<file path="src/rtl/alu_pkg.sv">
// Shared definitions for the ALU slice sequencer.
//   - select-field constants (operand modifier s[1:0], operation s[3:2])
//   - FSM state encoding
//   - SLICE_W: bits processed per clock
//   - mod_b(): applies the operand modifier to one slice of B
package alu_pkg;

  localparam int SLICE_W = 4;

  // s[1:0]: operand modifier producing b'
  localparam logic [1:0] OPM_B    = 2'b00;
  localparam logic [1:0] OPM_NB   = 2'b01;
  localparam logic [1:0] OPM_ZERO = 2'b10;
  localparam logic [1:0] OPM_ONES = 2'b11;

  // s[3:2]: operation
  localparam logic [1:0] OP_ARITH = 2'b00;
  localparam logic [1:0] OP_AND   = 2'b01;
  localparam logic [1:0] OP_OR    = 2'b10;
  localparam logic [1:0] OP_XOR   = 2'b11;

  typedef enum logic [1:0] {
    ST_IDLE = 2'd0,
    ST_RUN  = 2'd1,
    ST_DONE = 2'd2
  } state_t;

  // Captured select code, split into its two fields
  typedef struct packed {
    logic [1:0] op;
    logic [1:0] opm;
  } sel_t;

  function automatic logic [SLICE_W-1:0] mod_b(input logic [SLICE_W-1:0] b,
                                               input logic [1:0]         opm);
    case (opm)
      OPM_B:    mod_b = b;
      OPM_NB:   mod_b = ~b;
      OPM_ZERO: mod_b = '0;
      default:  mod_b = '1;
    endcase
  endfunction

endpackage

</file>
<file path="src/rtl/cla_slice.sv">
// 4-bit carry-lookahead slice (purely combinational).
//   p, g   : per-bit propagate / generate
//   c_in   : carry into bit 0 of the slice
//   sum    : p ^ carry for each bit
//   c_out  : group carry-out, from group G/P (two-level lookahead)
module cla_slice
  import alu_pkg::*;
(
  input  logic [SLICE_W-1:0] p,
  input  logic [SLICE_W-1:0] g,
  input  logic               c_in,
  output logic [SLICE_W-1:0] sum,
  output logic               c_out
);

  logic [SLICE_W-1:0] c;
  logic               grp_g;
  logic               grp_p;

  // First level: every internal carry directly from p/g and c_in
  assign c[0] = c_in;
  assign c[1] = g[0] | (p[0] & c_in);
  assign c[2] = g[1] | (p[1] & g[0]) | (p[1] & p[0] & c_in);
  assign c[3] = g[2] | (p[2] & g[1]) | (p[2] & p[1] & g[0])
              | (p[2] & p[1] & p[0] & c_in);

  // Second level: group generate/propagate feed the carry-out
  assign grp_g = g[3] | (p[3] & g[2]) | (p[3] & p[2] & g[1])
               | (p[3] & p[2] & p[1] & g[0]);
  assign grp_p = &p;
  assign c_out = grp_g | (grp_p & c_in);

  assign sum = p ^ c;

endmodule

</file>
<file path="src/rtl/alu_slice_sequencer.sv">
// Multi-cycle ALU back end: processes one 4-bit slice per clock.
//   clk, rst             : clock, asynchronous active-high reset
//   in_valid / in_ready  : operand handshake (a, b, s, cin)
//   out_valid / out_ready: result handshake (result, cout, zero)
// Operands are captured on acceptance, slices 0..NSLICE-1 are resolved
// through one shared cla_slice with the group carry held in carry_q,
// and the result is held in DONE until the consumer takes it.
module alu_slice_sequencer
  import alu_pkg::*;
#(
  parameter int WIDTH = 16  // multiple of 4, >= 4
)(
  input  logic             clk,
  input  logic             rst,
  input  logic             in_valid,
  output logic             in_ready,
  input  logic [WIDTH-1:0] a,
  input  logic [WIDTH-1:0] b,
  input  logic [3:0]       s,
  input  logic             cin,
  output logic             out_valid,
  input  logic             out_ready,
  output logic [WIDTH-1:0] result,
  output logic             cout,
  output logic             zero
);

  localparam int NSLICE = WIDTH / SLICE_W;
  localparam int KW     = (NSLICE > 1) ? $clog2(NSLICE) : 1;

  state_t             state_q, state_d;
  logic [WIDTH-1:0]   a_q, b_q;
  sel_t               sel_q;
  logic [KW-1:0]      k_q;
  logic               carry_q;
  logic [WIDTH-1:0]   result_q;
  logic               cout_q, zero_q;

  logic               accept;
  logic               last;
  int unsigned        base;
  logic [SLICE_W-1:0] a_sl, b_sl, p_sl, g_sl, sum_sl, res_sl;
  logic               c_out_sl;
  logic [WIDTH-1:0]   res_merged;

  // ---------------- FSM: state register ----------------
  always_ff @(posedge clk or posedge rst) begin
    if (rst) state_q <= ST_IDLE;
    else     state_q <= state_d;
  end

  // ---------------- FSM: next state ----------------
  always_comb begin
    state_d = state_q;
    case (state_q)
      ST_IDLE: if (in_valid)  state_d = ST_RUN;
      ST_RUN:  if (last)      state_d = ST_DONE;
      ST_DONE: if (out_ready) state_d = ST_IDLE;
      default:                state_d = ST_IDLE;
    endcase
  end

  // ---------------- FSM: outputs ----------------
  always_comb begin
    in_ready  = 1'b0;
    out_valid = 1'b0;
    case (state_q)
      ST_IDLE: in_ready  = 1'b1;
      ST_DONE: out_valid = 1'b1;
      default: ;
    endcase
  end

  assign accept = in_valid && (state_q == ST_IDLE);
  assign last   = (state_q == ST_RUN) && (k_q == KW'(NSLICE - 1));

  // ---------------- slice datapath ----------------
  always_comb begin
    base = 32'(k_q) * SLICE_W;
    a_sl = a_q[base +: SLICE_W];
    b_sl = mod_b(b_q[base +: SLICE_W], sel_q.opm);
    p_sl = a_sl ^ b_sl;
    g_sl = a_sl & b_sl;
  end

  cla_slice u_cla (
    .p     (p_sl),
    .g     (g_sl),
    .c_in  (carry_q),
    .sum   (sum_sl),
    .c_out (c_out_sl)
  );

  always_comb begin
    case (sel_q.op)
      OP_ARITH: res_sl = sum_sl;
      OP_AND:   res_sl = g_sl;          // a & b'
      OP_OR:    res_sl = a_sl | b_sl;
      default:  res_sl = p_sl;          // a ^ b'
    endcase
    // Lower slices already hold this operation's bits, so on the last
    // slice res_merged is the complete result and feeds the zero flag.
    res_merged = result_q;
    res_merged[base +: SLICE_W] = res_sl;
  end

  // ---------------- registers ----------------
  always_ff @(posedge clk or posedge rst) begin
    if (rst) begin
      a_q      <= '0;
      b_q      <= '0;
      sel_q    <= '0;
      k_q      <= '0;
      carry_q  <= 1'b0;
      result_q <= '0;
      cout_q   <= 1'b0;
      zero_q   <= 1'b0;
    end else if (accept) begin
      a_q     <= a;
      b_q     <= b;
      sel_q   <= sel_t'(s);
      k_q     <= '0;
      carry_q <= cin;
    end else if (state_q == ST_RUN) begin
      result_q <= res_merged;
      carry_q  <= c_out_sl;
      if (last) begin
        k_q    <= '0;
        cout_q <= (sel_q.op == OP_ARITH) ? c_out_sl : 1'b0;
        zero_q <= (res_merged == '0);
      end else begin
        k_q <= k_q + KW'(1);
      end
    end
  end

  assign result = result_q;
  assign cout   = cout_q;
  assign zero   = zero_q;

endmodule

</file>
<file path="config.mk">
export PLATFORM = asap7
export DESIGN_NAME = alu_slice_sequencer
export DESIGN_NICKNAME = d
export VERILOG_FILES = /design/src/rtl/alu_pkg.sv /design/src/rtl/cla_slice.sv /design/src/rtl/alu_slice_sequencer.sv
export SDC_FILE = /design/constraint.sdc
export NUM_CORES = 1
export LEC_CHECK = 0
export ABC_AREA = 1
export BUFFER_PORTS_ARGS = -buffer_cell BUFx3_ASAP7_75t_R
export CAP_MARGIN = 0
export CORE_ASPECT_RATIO = 0.75
export CORE_MARGIN = 1
export CORE_UTILIZATION = 55
export CORNER = BC
export CTS_BUF_LIST = BUFx4_ASAP7_75t_R
export DETAILED_ROUTE_END_ITERATION = 6
export PLACE_DENSITY = 0.88
export SLEW_MARGIN = 20
export SYNTH_ARGS = -nofsm -noshare
export SYNTH_HDL_FRONTEND = slang
export SYNTH_SLANG_ARGS = --single-unit
export TNS_END_PERCENT = 30
</file>
<file path="constraint.sdc">
# times in ps, capacitances in fF
create_clock -name clk -period 630 [get_ports clk]
set_input_delay 31.5 -clock clk [delete_from_list [all_inputs] [get_ports clk]]
set_output_delay 31.5 -clock clk [all_outputs]
set_load 5 [all_outputs]
</file>
<file path="asap7_excerpts/config.mk">
# Excerpt of asap7/config.mk
# A value set with ?= is a default, which the design's own settings replace.
export DONT_USE_CELLS          = *x1p*_ASAP7* *xp*_ASAP7*
export DONT_USE_CELLS          += SDF* ICG*
export PLACE_DENSITY ?= 0.60
export MIN_ROUTING_LAYER       ?= M2
export MIN_CLK_ROUTING_LAYER   ?= M4
export MAX_ROUTING_LAYER       ?= M7
</file>
<file path="asap7_excerpts/tech.lef">
# Excerpt of asap7/lef/asap7_tech_1x_201209.lef
LAYER M2
  TYPE ROUTING ;
  DIRECTION HORIZONTAL ;
  WIDTH 0.018 ;
  PITCH 0.045 0.036 ;
END M2
LAYER M3
  TYPE ROUTING ;
  DIRECTION VERTICAL ;
  PITCH 0.036 ;
  WIDTH 0.018 ;
END M3
LAYER M4
  TYPE ROUTING ;
  DIRECTION HORIZONTAL ;
  PITCH 0.048 ;
  WIDTH 0.024 ;
END M4
LAYER M5
  TYPE ROUTING ;
  DIRECTION VERTICAL ;
  PITCH 0.048 ;
  WIDTH 0.024 ;
END M5
LAYER M6
  TYPE ROUTING ;
  DIRECTION HORIZONTAL ;
  PITCH 0.064 ;
  WIDTH 0.032 ;
END M6
LAYER M7
  TYPE ROUTING ;
  DIRECTION VERTICAL ;
  PITCH 0.064 ;
  WIDTH 0.032 ;
  TYPE ROUTING ;
  DIRECTION VERTICAL ;
END M7
# Excerpt of asap7/lef/asap7sc7p5t_28_R_1x_220121a.lef
SITE asap7sc7p5t
  CLASS CORE ;
  SIZE 0.054 BY 0.270 ;
END asap7sc7p5t
</file>
<file path="asap7_excerpts/setRC.tcl">
# Excerpt of asap7/setRC.tcl
# kohm/um and fF/um, for estimates until the routed wires are extracted.
set_layer_rc -layer M2 -resistance 4.62311E-02 -capacitance 1.84542E-01
set_layer_rc -layer M3 -resistance 3.63251E-02 -capacitance 1.53955E-01
set_layer_rc -layer M4 -resistance 2.03083E-02 -capacitance 1.89434E-01
set_layer_rc -layer M5 -resistance 1.93005E-02 -capacitance 1.71593E-01
set_layer_rc -layer M6 -resistance 1.18619E-02 -capacitance 1.76146E-01
set_layer_rc -layer M7 -resistance 1.25311E-02 -capacitance 1.47030E-01
set_wire_rc -signal -resistance 3.23151E-02 -capacitance 1.73323E-01
set_wire_rc -clock -resistance 5.13971E-02 -capacitance 1.44549E-01
</file>
<file path="asap7_excerpts/cells.lib">
/* Parts of the Liberty data used for synthesis and timing (excerpt, values as in the source). It
   holds, for a selection of cell families, the type with the most total area after synthesis. It
   also covers part of the worst setup path after synthesis. Delay tables are given for some arcs of
   that path, cut to the rows and columns near its slews and loads. All files have the units and
   conditions of the first. Everything else is left out. */
/* asap7/lib/NLDM/asap7sc7p5t_AO_RVT_FF_nldm_211120.lib.gz */
library (asap7sc7p5t_AO_RVT_FF_nldm_211120) {
  delay_model : table_lookup;
  capacitive_load_unit (1,ff);
  leakage_power_unit : "1pW";
  time_unit : "1ps";
  voltage_unit : "1V";
  nom_temperature : 0;
  nom_voltage : 0.77;
  operating_conditions (PVT_0P77V_0C) {
    process : 1;
    temperature : 0;
    voltage : 0.77;
  }
  cell (AO21x1_ASAP7_75t_R) {
    area : 0.08748;
    leakage_power () {
      value : 82.0151;
    }
    pin (Y) {
      direction : output;
      function : "(A1 * A2) + (B)";
      max_capacitance : 46.08;
    }
    pin (A1) {
      direction : input;
      capacitance : 0.620008;
    }
    pin (A2) {
      direction : input;
      capacitance : 0.634173;
    }
    pin (B) {
      direction : input;
      capacitance : 0.634463;
    }
  }
}
/* asap7/lib/NLDM/asap7sc7p5t_INVBUF_RVT_FF_nldm_220122.lib.gz */
library (asap7sc7p5t_INVBUF_RVT_FF_nldm_211120) {
  lu_table_template (delay_template_7x7_x1) {
    variable_1 : input_net_transition;
    variable_2 : total_output_net_capacitance;
  }
  cell (BUFx12f_ASAP7_75t_R) {
    area : 0.26244;
    pin (Y) {
      direction : output;
      function : "A";
      max_capacitance : 368.64;
      timing () {
        related_pin : "A";
        timing_sense : positive_unate;
        timing_type : combinational;
        cell_rise (delay_template_7x7_x1) {
          index_1 ("10, 20, 40, 80");
          index_2 ("11.52, 23.04");
          values ( \
            "15.1454, 18.3575", \
            "17.655, 20.8807", \
            "21.0962, 24.3763", \
            "25.5927, 28.9187" \
          );
        }
      }
    }
    pin (A) {
      direction : input;
      capacitance : 2.60175;
    }
  }
  cell (INVx1_ASAP7_75t_R) {
    area : 0.04374;
    leakage_power () {
      value : 32.6162;
    }
    pin (Y) {
      direction : output;
      function : "!A";
      max_capacitance : 46.08;
    }
    pin (A) {
      direction : input;
      capacitance : 0.683716;
    }
  }
  cell (INVx2_ASAP7_75t_R) {
    area : 0.05832;
    pin (Y) {
      direction : output;
      function : "!A";
      max_capacitance : 92.16;
      timing () {
        related_pin : "A";
        timing_sense : negative_unate;
        timing_type : combinational;
        cell_fall (delay_template_7x7_x1) {
          index_1 ("10, 20, 40");
          index_2 ("1.44, 2.88, 5.76");
          values ( \
            "5.5889, 7.70026, 11.1566", \
            "7.02784, 9.84565, 14.151", \
            "8.81972, 12.6278, 18.3764" \
          );
        }
      }
    }
    pin (A) {
      direction : input;
      capacitance : 1.32045;
    }
  }
}
/* asap7/lib/NLDM/asap7sc7p5t_SIMPLE_RVT_FF_nldm_211120.lib.gz */
library (asap7sc7p5t_SIMPLE_RVT_FF_nldm_250407) {
  lu_table_template (delay_template_7x7) {
    variable_1 : input_net_transition;
    variable_2 : total_output_net_capacitance;
  }
  cell (AND2x4_ASAP7_75t_R) {
    area : 0.1458;
    pin (Y) {
      direction : output;
      function : "(A * B)";
      max_capacitance : 184.32;
      timing () {
        related_pin : "B";
        timing_sense : positive_unate;
        timing_type : combinational;
        cell_rise (delay_template_7x7) {
          index_1 ("10, 20");
          index_2 ("2.88, 5.76");
          values ( \
            "15.5063, 17.9984", \
            "18.0845, 20.5913" \
          );
        }
      }
    }
    pin (A) {
      direction : input;
      capacitance : 1.12829;
    }
    pin (B) {
      direction : input;
      capacitance : 1.0873;
    }
  }
  cell (FAx1_ASAP7_75t_R) {
    area : 0.20412;
    pin (CON) {
      direction : output;
      function : "(!A * !B) + (!A * !CI) + (!B * !CI)";
      max_capacitance : 46.08;
    }
    pin (SN) {
      direction : output;
      function : "(A * B * !CI) + (A * !B * CI) + (!A * B * CI) + (!A * !B * !CI)";
      max_capacitance : 46.08;
      timing () {
        related_pin : "CI";
        timing_sense : non_unate;
        timing_type : combinational;
        cell_fall (delay_template_7x7) {
          index_1 ("20, 40, 80, 160");
          index_2 ("0.72, 1.44");
          values ( \
            "30.5261, 39.8049", \
            "35.7476, 45.6047", \
            "43.4081, 54.8763", \
            "54.2142, 67.8727" \
          );
        }
      }
    }
    pin (A) {
      direction : input;
      capacitance : 2.04328;
    }
    pin (B) {
      direction : input;
      capacitance : 2.24198;
    }
    pin (CI) {
      direction : input;
      capacitance : 1.65129;
    }
  }
  cell (NAND2x1_ASAP7_75t_R) {
    area : 0.08748;
    cell_leakage_power : 73.0228;
    leakage_power () {
      value : 73.0228;
    }
    pin (Y) {
      direction : output;
      function : "(!A) + (!B)";
      max_capacitance : 46.08;
    }
    pin (A) {
      direction : input;
      capacitance : 1.07898;
    }
    pin (B) {
      direction : input;
      capacitance : 1.08055;
    }
  }
  cell (NAND3x1_ASAP7_75t_R) {
    area : 0.16038;
    pin (Y) {
      direction : output;
      function : "(!A) + (!B) + (!C)";
      max_capacitance : 46.08;
      timing () {
        related_pin : "C";
        timing_sense : negative_unate;
        timing_type : combinational;
        cell_rise (delay_template_7x7) {
          index_1 ("5, 10");
          index_2 ("1.44, 2.88, 5.76");
          values ( \
            "12.9302, 16.903, 24.6576", \
            "14.5585, 18.5541, 26.3416" \
          );
        }
      }
    }
    pin (A) {
      direction : input;
      capacitance : 1.42068;
    }
    pin (B) {
      direction : input;
      capacitance : 1.38196;
    }
    pin (C) {
      direction : input;
      capacitance : 1.33341;
    }
  }
  cell (NOR2x1_ASAP7_75t_R) {
    area : 0.08748;
    cell_leakage_power : 45.8729;
    leakage_power () {
      value : 45.8729;
    }
    pin (Y) {
      direction : output;
      function : "(!A * !B)";
      max_capacitance : 46.08;
    }
    pin (A) {
      direction : input;
      capacitance : 1.08944;
    }
    pin (B) {
      direction : input;
      capacitance : 1.10419;
    }
  }
}
/* asap7/lib/NLDM/asap7sc7p5t_SEQ_RVT_FF_nldm_220123.lib */
library (asap7sc7p5t_SEQ_RVT_FF_nldm_220123) {
  lu_table_template (delay_template_7x7) {
    variable_1 : input_net_transition;
    variable_2 : total_output_net_capacitance;
  }
  cell (DFFASRHQNx1_ASAP7_75t_R) {
    area : 0.37908;
    leakage_power () {
      value : 190.671;
    }
    pin (QN) {
      direction : output;
      function : "IQN";
      max_capacitance : 46.08;
      timing () {
        related_pin : "CLK";
        timing_sense : non_unate;
        timing_type : rising_edge;
        cell_rise (delay_template_7x7) {
          index_1 ("5, 10");
          index_2 ("1.44, 2.88");
          values ( \
            "40.4758, 46.3054", \
            "42.001, 47.8334" \
          );
        }
      }
    }
    pin (CLK) {
      direction : input;
      capacitance : 0.503152;
    }
    pin (D) {
      direction : input;
      capacitance : 0.623429;
    }
    pin (RESETN) {
      direction : input;
      capacitance : 0.802909;
    }
    pin (SETN) {
      direction : input;
      capacitance : 1.16446;
    }
    ff (IQN,IQNN) {
      clear : "!SETN";
      clocked_on : "CLK";
      next_state : "!D";
      preset : "!RESETN";
    }
  }
}
</file>
---- Word-level counts from Yosys, hierarchy flattened ----
Cells that the tools add are included.
operators by class
  shift-type cells ........................ 4
  reduce and logical (&&, ||, !) cells .... 11
  bitwise gates (word level) .............. 31
  multiplexer cells ....................... 15
  add/subtract/negate cells ............... 2
  equality and inequality tests ........... 10
operator list
  operator                                               count
  negator 4 -> 34 bit                                    1
  variable shift 4 x 34 -> 16 bit, first input constant  1
  indexed part select 4 x 34 -> 16 bit                   1
  indexed part select 16 x 5 -> 4 bit                    2
  one-hot mux 4 bit (3 select lines)                     2
  bitwise mux 16 bit                                     1
  logical NOT 16 bit                                     1
  AND 1 bit                                              15
  two-way mux 2 bit                                      6
  OR 1 bit                                               10
  == test 2 bit, second input constant                   4
  bitwise XOR 4 bit                                      2
  == test 2 x 1 -> 1 bit, second input constant          3
  logical NOT 2 bit                                      3
  != test 2 bit, second input constant                   3
  one-hot mux 2 bit (3 select lines)                     1
  AND reduction 3 bit                                    2
  two-way mux 1 bit                                      5
  AND 4 bit                                              1
  inverter 4 bit                                         1
  OR 4 bit                                               1
  AND reduction 4 bit                                    1
  adder 2 x 1 -> 2 bit, second input constant            1
  logical AND 1 bit                                      2
  other kinds (3)                                        3
word-level totals
  word-level logic and storage cells ...... 83
  input bits .............................. 41
  bits in registers ....................... 59
  output and inout port bits .............. 20

---- Longest topological paths before layout ----
  depth in word-level cells ............... 13
  depth in mapped cells ................... 21
  depth with buffers taken out ............ 19

---- Modules after synthesis ----
A second synthesis with hierarchy kept.
second synthesis, totals
  cell total of the unflattened synthesis .. 454
  area, all modules ....................... 59.180 µm²
modules (own cells, without submodules)
  module               cells each  instances  area an instance (µm²)  sequential area each (µm²)
  alu_slice_sequencer  439         1          57.372                  22.366
  cla_slice            15          1          1.808                   0.000

---- Worst setup path after synthesis ----
Ideal clock, no wire load.
  path type ............................... reg-to-reg
  start point ............................. reg k_q[0]
  end point ............................... reg zero_q (netlist: zero)
  stages on the path, launching flop included .. 20
  required time ........................... 624.1 ps
  path buffers ............................ 2
  clock period less this slack ............ 335.7 ps
  slack ................................... 294.3 ps
  arrival time ............................ 329.8 ps
  library setup time ...................... 5.9 ps
  cell sequence ........................... DFFASRHQNx1 > BUFx12f > AND2x4 > BUFx6f > INVx2 > OR2x2 > NAND3x1 > INVx1 > FAx1 > FAx1 > INVx1 > AND3x1 > AO21x2 > NOR2x2 > AOI21x1 > NOR2x1 > NAND2x1 > NOR2x1 > NAND2x1 > OAI21x1
on the way
  word-level cells in the longest chain between the ends .. 13
  elaborated cells on any way between the ends .. 32
  those cells by class .................... add/sub: 1; eq/ne: 1; shift: 4; mux: 3; bitwise: 20; reduce/logical: 3
RTL lines
  item                                                   line                                                  text
  start, declared                                        alu_slice_sequencer.sv:34                             logic [KW-1:0] k_q;
  start signal, assigned                                 alu_slice_sequencer.sv:132                            k_q <= k_q + KW'(1);
  indexed part select 16 x 5 -> 4 bit                    alu_slice_sequencer.sv:81                             b_sl = mod_b(b_q[base +: SLICE_W], sel_q.opm);
  inverter 4 bit                                         alu_pkg.sv:38                                         OPM_NB: mod_b = ~b;
  one-hot mux 4 bit (3 select lines)                     alu_pkg.sv:36                                         case (opm)
  bitwise XOR 4 bit / AND 4 bit (equally long branches)  alu_slice_sequencer.sv:82, alu_slice_sequencer.sv:83
  AND 1 bit, on equally long branches                    cla_slice.sv:24, cla_slice.sv:25
  OR 1 bit, or another cell as far along                 cla_slice.sv:24                                       assign c[3] = g[2] | (p[2] & g[1]) | (p[2] & p[1] & g[0])
  OR 1 bit / AND 1 bit (equally long branches)           cla_slice.sv:24, cla_slice.sv:25
  OR 1 bit                                               cla_slice.sv:25                                       | (p[2] & p[1] & p[0] & c_in);
  bitwise XOR 4 bit                                      cla_slice.sv:33                                       assign sum = p ^ c;
  one-hot mux 4 bit (3 select lines)                     alu_slice_sequencer.sv:95                             case (sel_q.op)
  indexed part select 4 x 34 -> 16 bit                   alu_slice_sequencer.sv:104                            res_merged[base +: SLICE_W] = res_sl;
  bitwise mux 16 bit                                     alu_slice_sequencer.sv:104
  logical NOT 16 bit                                     alu_slice_sequencer.sv:130                            zero_q <= (res_merged == '0);
  end signal, assigned                                   alu_slice_sequencer.sv:130
  end, declared                                          alu_slice_sequencer.sv:37                             logic cout_q, zero_q;
Parallel ways exist; a longest one is shown, timed or not.
A chain may end at the register's enable or synchronous reset.

---- Final worst setup path ----
Ends and elaborated chain as after synthesis.

---- Cells and area after synthesis, for the excerpt's cell types ----
instances and area
  library cell      count  area of all instances (µm²)
  DFFASRHQNx1       59     22.366
  NOR2x1            92     8.048
  AO21x1            61     5.336
  INVx1             63     2.756
  NAND2x1           25     2.187
  BUFx12f           4      1.050
  NAND3x1           6      0.962
  FAx1              2      0.408
  INVx2             3      0.175
  AND2x4            1      0.146
  other types (21)  107    11.941
  total             423    55.375

---- Slew, load and delay along the worst setup path after synthesis ----
Ideal clock, no wire load.
start of the path
  path type ............................... reg-to-reg
  launch clock arrival .................... 0.0 ps
arcs
  library cell  pins     transitions  input transition (ps)  fanout  output load (fF)  cell delay (ps)  arrival at the output (ps)
  DFFASRHQNx1   CLK->QN  rise->rise   0.0                    1       2.60              43.7             43.7
  BUFx12f       A->Y     rise->rise   25.7                   9       13.49             19.2             62.8
  AND2x4        B->Y     rise->rise   12.0                   1       1.33              14.7             77.5
  BUFx6f        A->Y     rise->rise   6.1                    10      11.73             16.2             93.8
  INVx2         A->Y     rise->fall   15.1                   3       1.72              6.8              100.6
  OR2x2         B->Y     fall->fall   7.9                    1       1.28              16.8             117.4
  NAND3x1       C->Y     fall->rise   7.8                    3       3.30              19.0             136.4
  INVx1         A->Y     rise->fall   29.6                   1       2.24              14.3             150.6
  FAx1          B->CON   fall->rise   17.7                   2       2.89              30.1             180.7
  FAx1          CI->SN   rise->fall   49.2                   1       0.68              37.0             217.7
  INVx1         A->Y     fall->rise   26.4                   1       0.65              9.3              227.0
  AND3x1        A->Y     rise->rise   11.0                   1       0.63              17.2             244.3
  AO21x2        B->Y     rise->rise   9.1                    1       2.23              14.3             258.6
  NOR2x2        B->Y     rise->fall   11.1                   4       4.35              11.3             269.9
  AOI21x1       A2->Y    fall->rise   17.2                   2       1.67              12.8             282.7
  NOR2x1        A->Y     rise->fall   17.4                   1       1.05              11.1             293.8
  NAND2x1       A->Y     fall->rise   12.0                   1       1.10              11.1             304.9
  NOR2x1        B->Y     rise->fall   12.9                   1       1.08              8.7              313.6
  NAND2x1       B->Y     fall->rise   11.0                   1       1.24              9.6              323.2
  OAI21x1       A1->Y    rise->fall   13.4                   1       0.62              6.6              329.8
at the end point
  arrival time ............................ 329.8 ps
  required time ........................... 624.1 ps
  slack ................................... 294.3 ps

==> results.md <==
* Full die area at 145.2 µm²
* Number of max-cap violations at 0
* CTS tree: built
* Worst-Skew Late Latency at 46 ps
* Final net count at 615
* Final WL at 1065 µm
* CTS Hold Buffers Added at 36
* CTS buffer count at 9
* Worst setup path startpoint: k_q[0]
* Post-detailed-route via-to-cell ratio at 6.353
* Post-layout util at 0.6954
* Initial DRC count at 113
* First-pass GRT wire length at 1732 µm
* Cells after DPL at 585
* Clk slew on worst S/H paths at 15 ps
* Non-Filler Instances at 638
* Post-synth cell types at 31
* Hold Path Class: in -> reg
* Total grt overflow at 0
* Hold Fails Final Rpt at 0
* Clock Path Buffers at 2
* Slew margin rel. at 0.4964
* Post-CTS setup buffers at 0
* Final setup violation count at 0
* RSZ-0062 raised after global routing: no
* Post-route DRC at 0
* Multi-input logic area at 27.44 µm²
* Routed vias at 4053
* Post-cts sizing count at 0
* P per Cell Area at 17740 mW/mm²
* Port bufs at 60
* Status: finished clean
* Synth area leader: DFFASRHQNx1
* Boundary pin count at 61
* Syn Area/Cell at 0.1309 µm²
* Leakage Power at 32.86 nW
* CP endpoint: zero
* Height of the chip at 10.69 µm
* Synth top area cells: DFFASRHQNx1 (40%), NOR2x1 (15%), AO21x1 (9.6%)
* Peak supply drop at 0.004170 V
* Crit Path Class: reg -> reg
* Post-synth top flop: DFFASRHQNx1
* Synth async-reset ratio at 1.000
* Critical path launch point type: flop
* Register area share after synthesis at 0.4039
* Area grow syn2layout at 21.46%
* Number of fill cells at 505
* Crit path DAT at 493 ps
* Buf/Inv on CP at 3
* Total GRT Usage at 0.09464
* GPL Wtd Cong at 0.6000
* Slowest stage delay, CP at 104 ps
* Post-detail-place hpwl at 791.2 µm
* Final max-slew violation count at 0
* 1st-pass router iterations at 4
* M4 Track Usage GR at 0.03738
* Top delay family on crit path: simple AND/OR/NAND/NOR gates
* Effective utilization at floorplan at 0.5725
* Setup slack, reg-to-reg at 179 ps
* Cells on Worst Hold Path at 3
* Capturing point of the worst reg2reg path: zero
* Routed len/inst at 1.669 µm
* Placed Area at 62.71 µm²
* Seq cells post-synth at 59
* Global routing's busiest layer: M2
* Most frequent CP cell: NAND2x1
* Layout cell share with drive strength beyond 1 at 0.2587
* Vias in the first global route at 3789
* Register area at 22.37 µm²
* Syn. warnings at 1
* GR Util M3 at 0.1878
* Final Power at 1.193 mW
* Clock H-tree levels at 3
* Core region area at 96.72 µm²
* Core Rows at 31
* Worst reg-to-reg path cell count at 18
* Tmin final at 451.2 ps
* Slew of the pin with the lowest slew margin at 161.2 ps
* Clock skew at 2.957 ps
* Stages on worst setup path at 18
* Detail Route Antenna Nets at 0
* Antenna cells at 0
* Kind of end point of the critical path: flop
* CP max-delay cell: DFFASRHQNx1
* Largest net degree at the start of global routing at 76
* Max Fclk at 2216 MHz
* R2R Path Start: k_q[0]
* Root buffer cell: BUFx4
* Post-Synthesis Cells at 423
* Crit path required time at 672 ps
* Final setup TNS at 0 ps
* CTS sink count at 59
* Die extent in x at 13.59 µm
* Period utilisation layout at 0.7163
* Crit-path cells: INVx4 -> NOR2x2 -> AOI22x1 -> NAND3x1 -> NAND2x1 -> INVx1 -> FAx1 -> FAx1 -> INVx1 -> AND3x1 -> AO21x2 -> NOR2x2 -> AOI21x1 -> NOR2x1 -> NAND2x1 -> NOR2x1 -> NAND2x1 -> OAI21x1
* Synth top area share at 0.4039
* Synth Cell Area at 55.38 µm²
* Crit path max fanout at 18
* M2 global-route usage at 0.2156
* Post-route design area at 67.26 µm²
## power breakdown
part	switching (mW)	internal [mW]	total [mW]
logic	0.470	0.318	0.788
registers	0.0778	0.234	0.312
clock network	0.0546	0.0382	0.0928
total	0.602	0.591	1.19
## through the flow
step	setup WS [ps]	hold WS, ps
floorplan	294.3	34.42
finish	178.8	3.235
global placement	197.1	45.34
global route	167.2	0.8479
CTS	183.2	1.558
detailed placement	186.1	45.48
## cells in the final DEF (no fill, tap or decap), drive strengths merged
master | Yosys | layout
TIEHI | 1 | 59
XOR2 | 1 | 1
AO32 | 1 | 1
INV | 69 | 75
AO21 | 62 | 62
XNOR2 | 1 | 1
NAND3 | 6 | 6
OR2 | 4 | 4
DFFASRHQN | 59 | 59
NAND2 | 27 | 27
AO221 | 1 | 1
NOR2 | 99 | 99
NOR3 | 1 | 1
AOI21 | 28 | 28
AOI22 | 6 | 6
BUF | 19 | 108
AND3 | 8 | 8
FA | 2 | 2
AND2 | 10 | 10
OAI21 | 16 | 16
OA21 | 2 | 2
## cell usage after synthesis, types with 3 or more instances
library cell  instances
AND2x2                9
AND3x1                7
AO21x1               61
AOI21x1              28
AOI22x1               6
BUFx12f               4
BUFx2                12
BUFx6f                3
DFFASRHQNx1          59
INVx1                63
INVx2                 3
NAND2x1              25
NAND3x1               6
NOR2x1               92
NOR2x2                7
OAI21x1              16
OR2x2                 4
## worst reg2reg max path, stage delays in order, from the launching register on
cell and delay, ps:
DFFASRHQNx1 104, INVx4 42, NOR2x2 39, AOI22x1 32, NAND3x1 14, NAND2x1 16, INVx1 11, FAx1 29
FAx1 41, INVx1 10, AND3x1 18, AO21x2 15, NOR2x2 12, AOI21x1 14, NOR2x1 13, NAND2x1 12
NOR2x1 9, NAND2x1 10, OAI21x1 7
## area by class of cell
type,count,share of cell area
tap,62,0.02688
sequential,59,0.3325
clock inverter,6,0.006287
multi-input combinational,275,0.4080
clock buffer,9,0.01366
inverter,69,0.04726
tie,59,0.03837
timing repair buffer,99,0.1270
## registers in the layout, summed over array words and instances, names as in the netlist
signal / count
b_q: 16
state_q: 2
carry_q: 1
result: 16
cout: 1
a_q: 16
k_q: 2
sel_q: 4
zero: 1
## layer usage
metal	part of all wire	routed length (µm)
M7	0	0
M6	0	0
M5	0.034	36
M4	0.12	124
M3	0.49	520
M2	0.36	383
## cells by family after synthesis
group,count (synthesis),share of synthesized area
other cells,1,0.0007899
flops,59,0.4039
compound gates,116,0.2151
fa+ha+maj,2,0.007372
xor+xnor,2,0.006056
simple gates,155,0.2667
buf+inv,88,0.1001
## worst min path at each step
stage	from	to	slack, ps
after floorplan	s[1]	sel_q[1]	34
after global routing	out_ready	state_q[1]	0.8
after detailed placement	b[7]	b_q[7]	45
after CTS	out_ready	state_q[1]	2
after global placement	a[9]	a_q[9]	45
final	out_ready	state_q[1]	3
No activity file was read; power rests on OpenSTA's default activity.
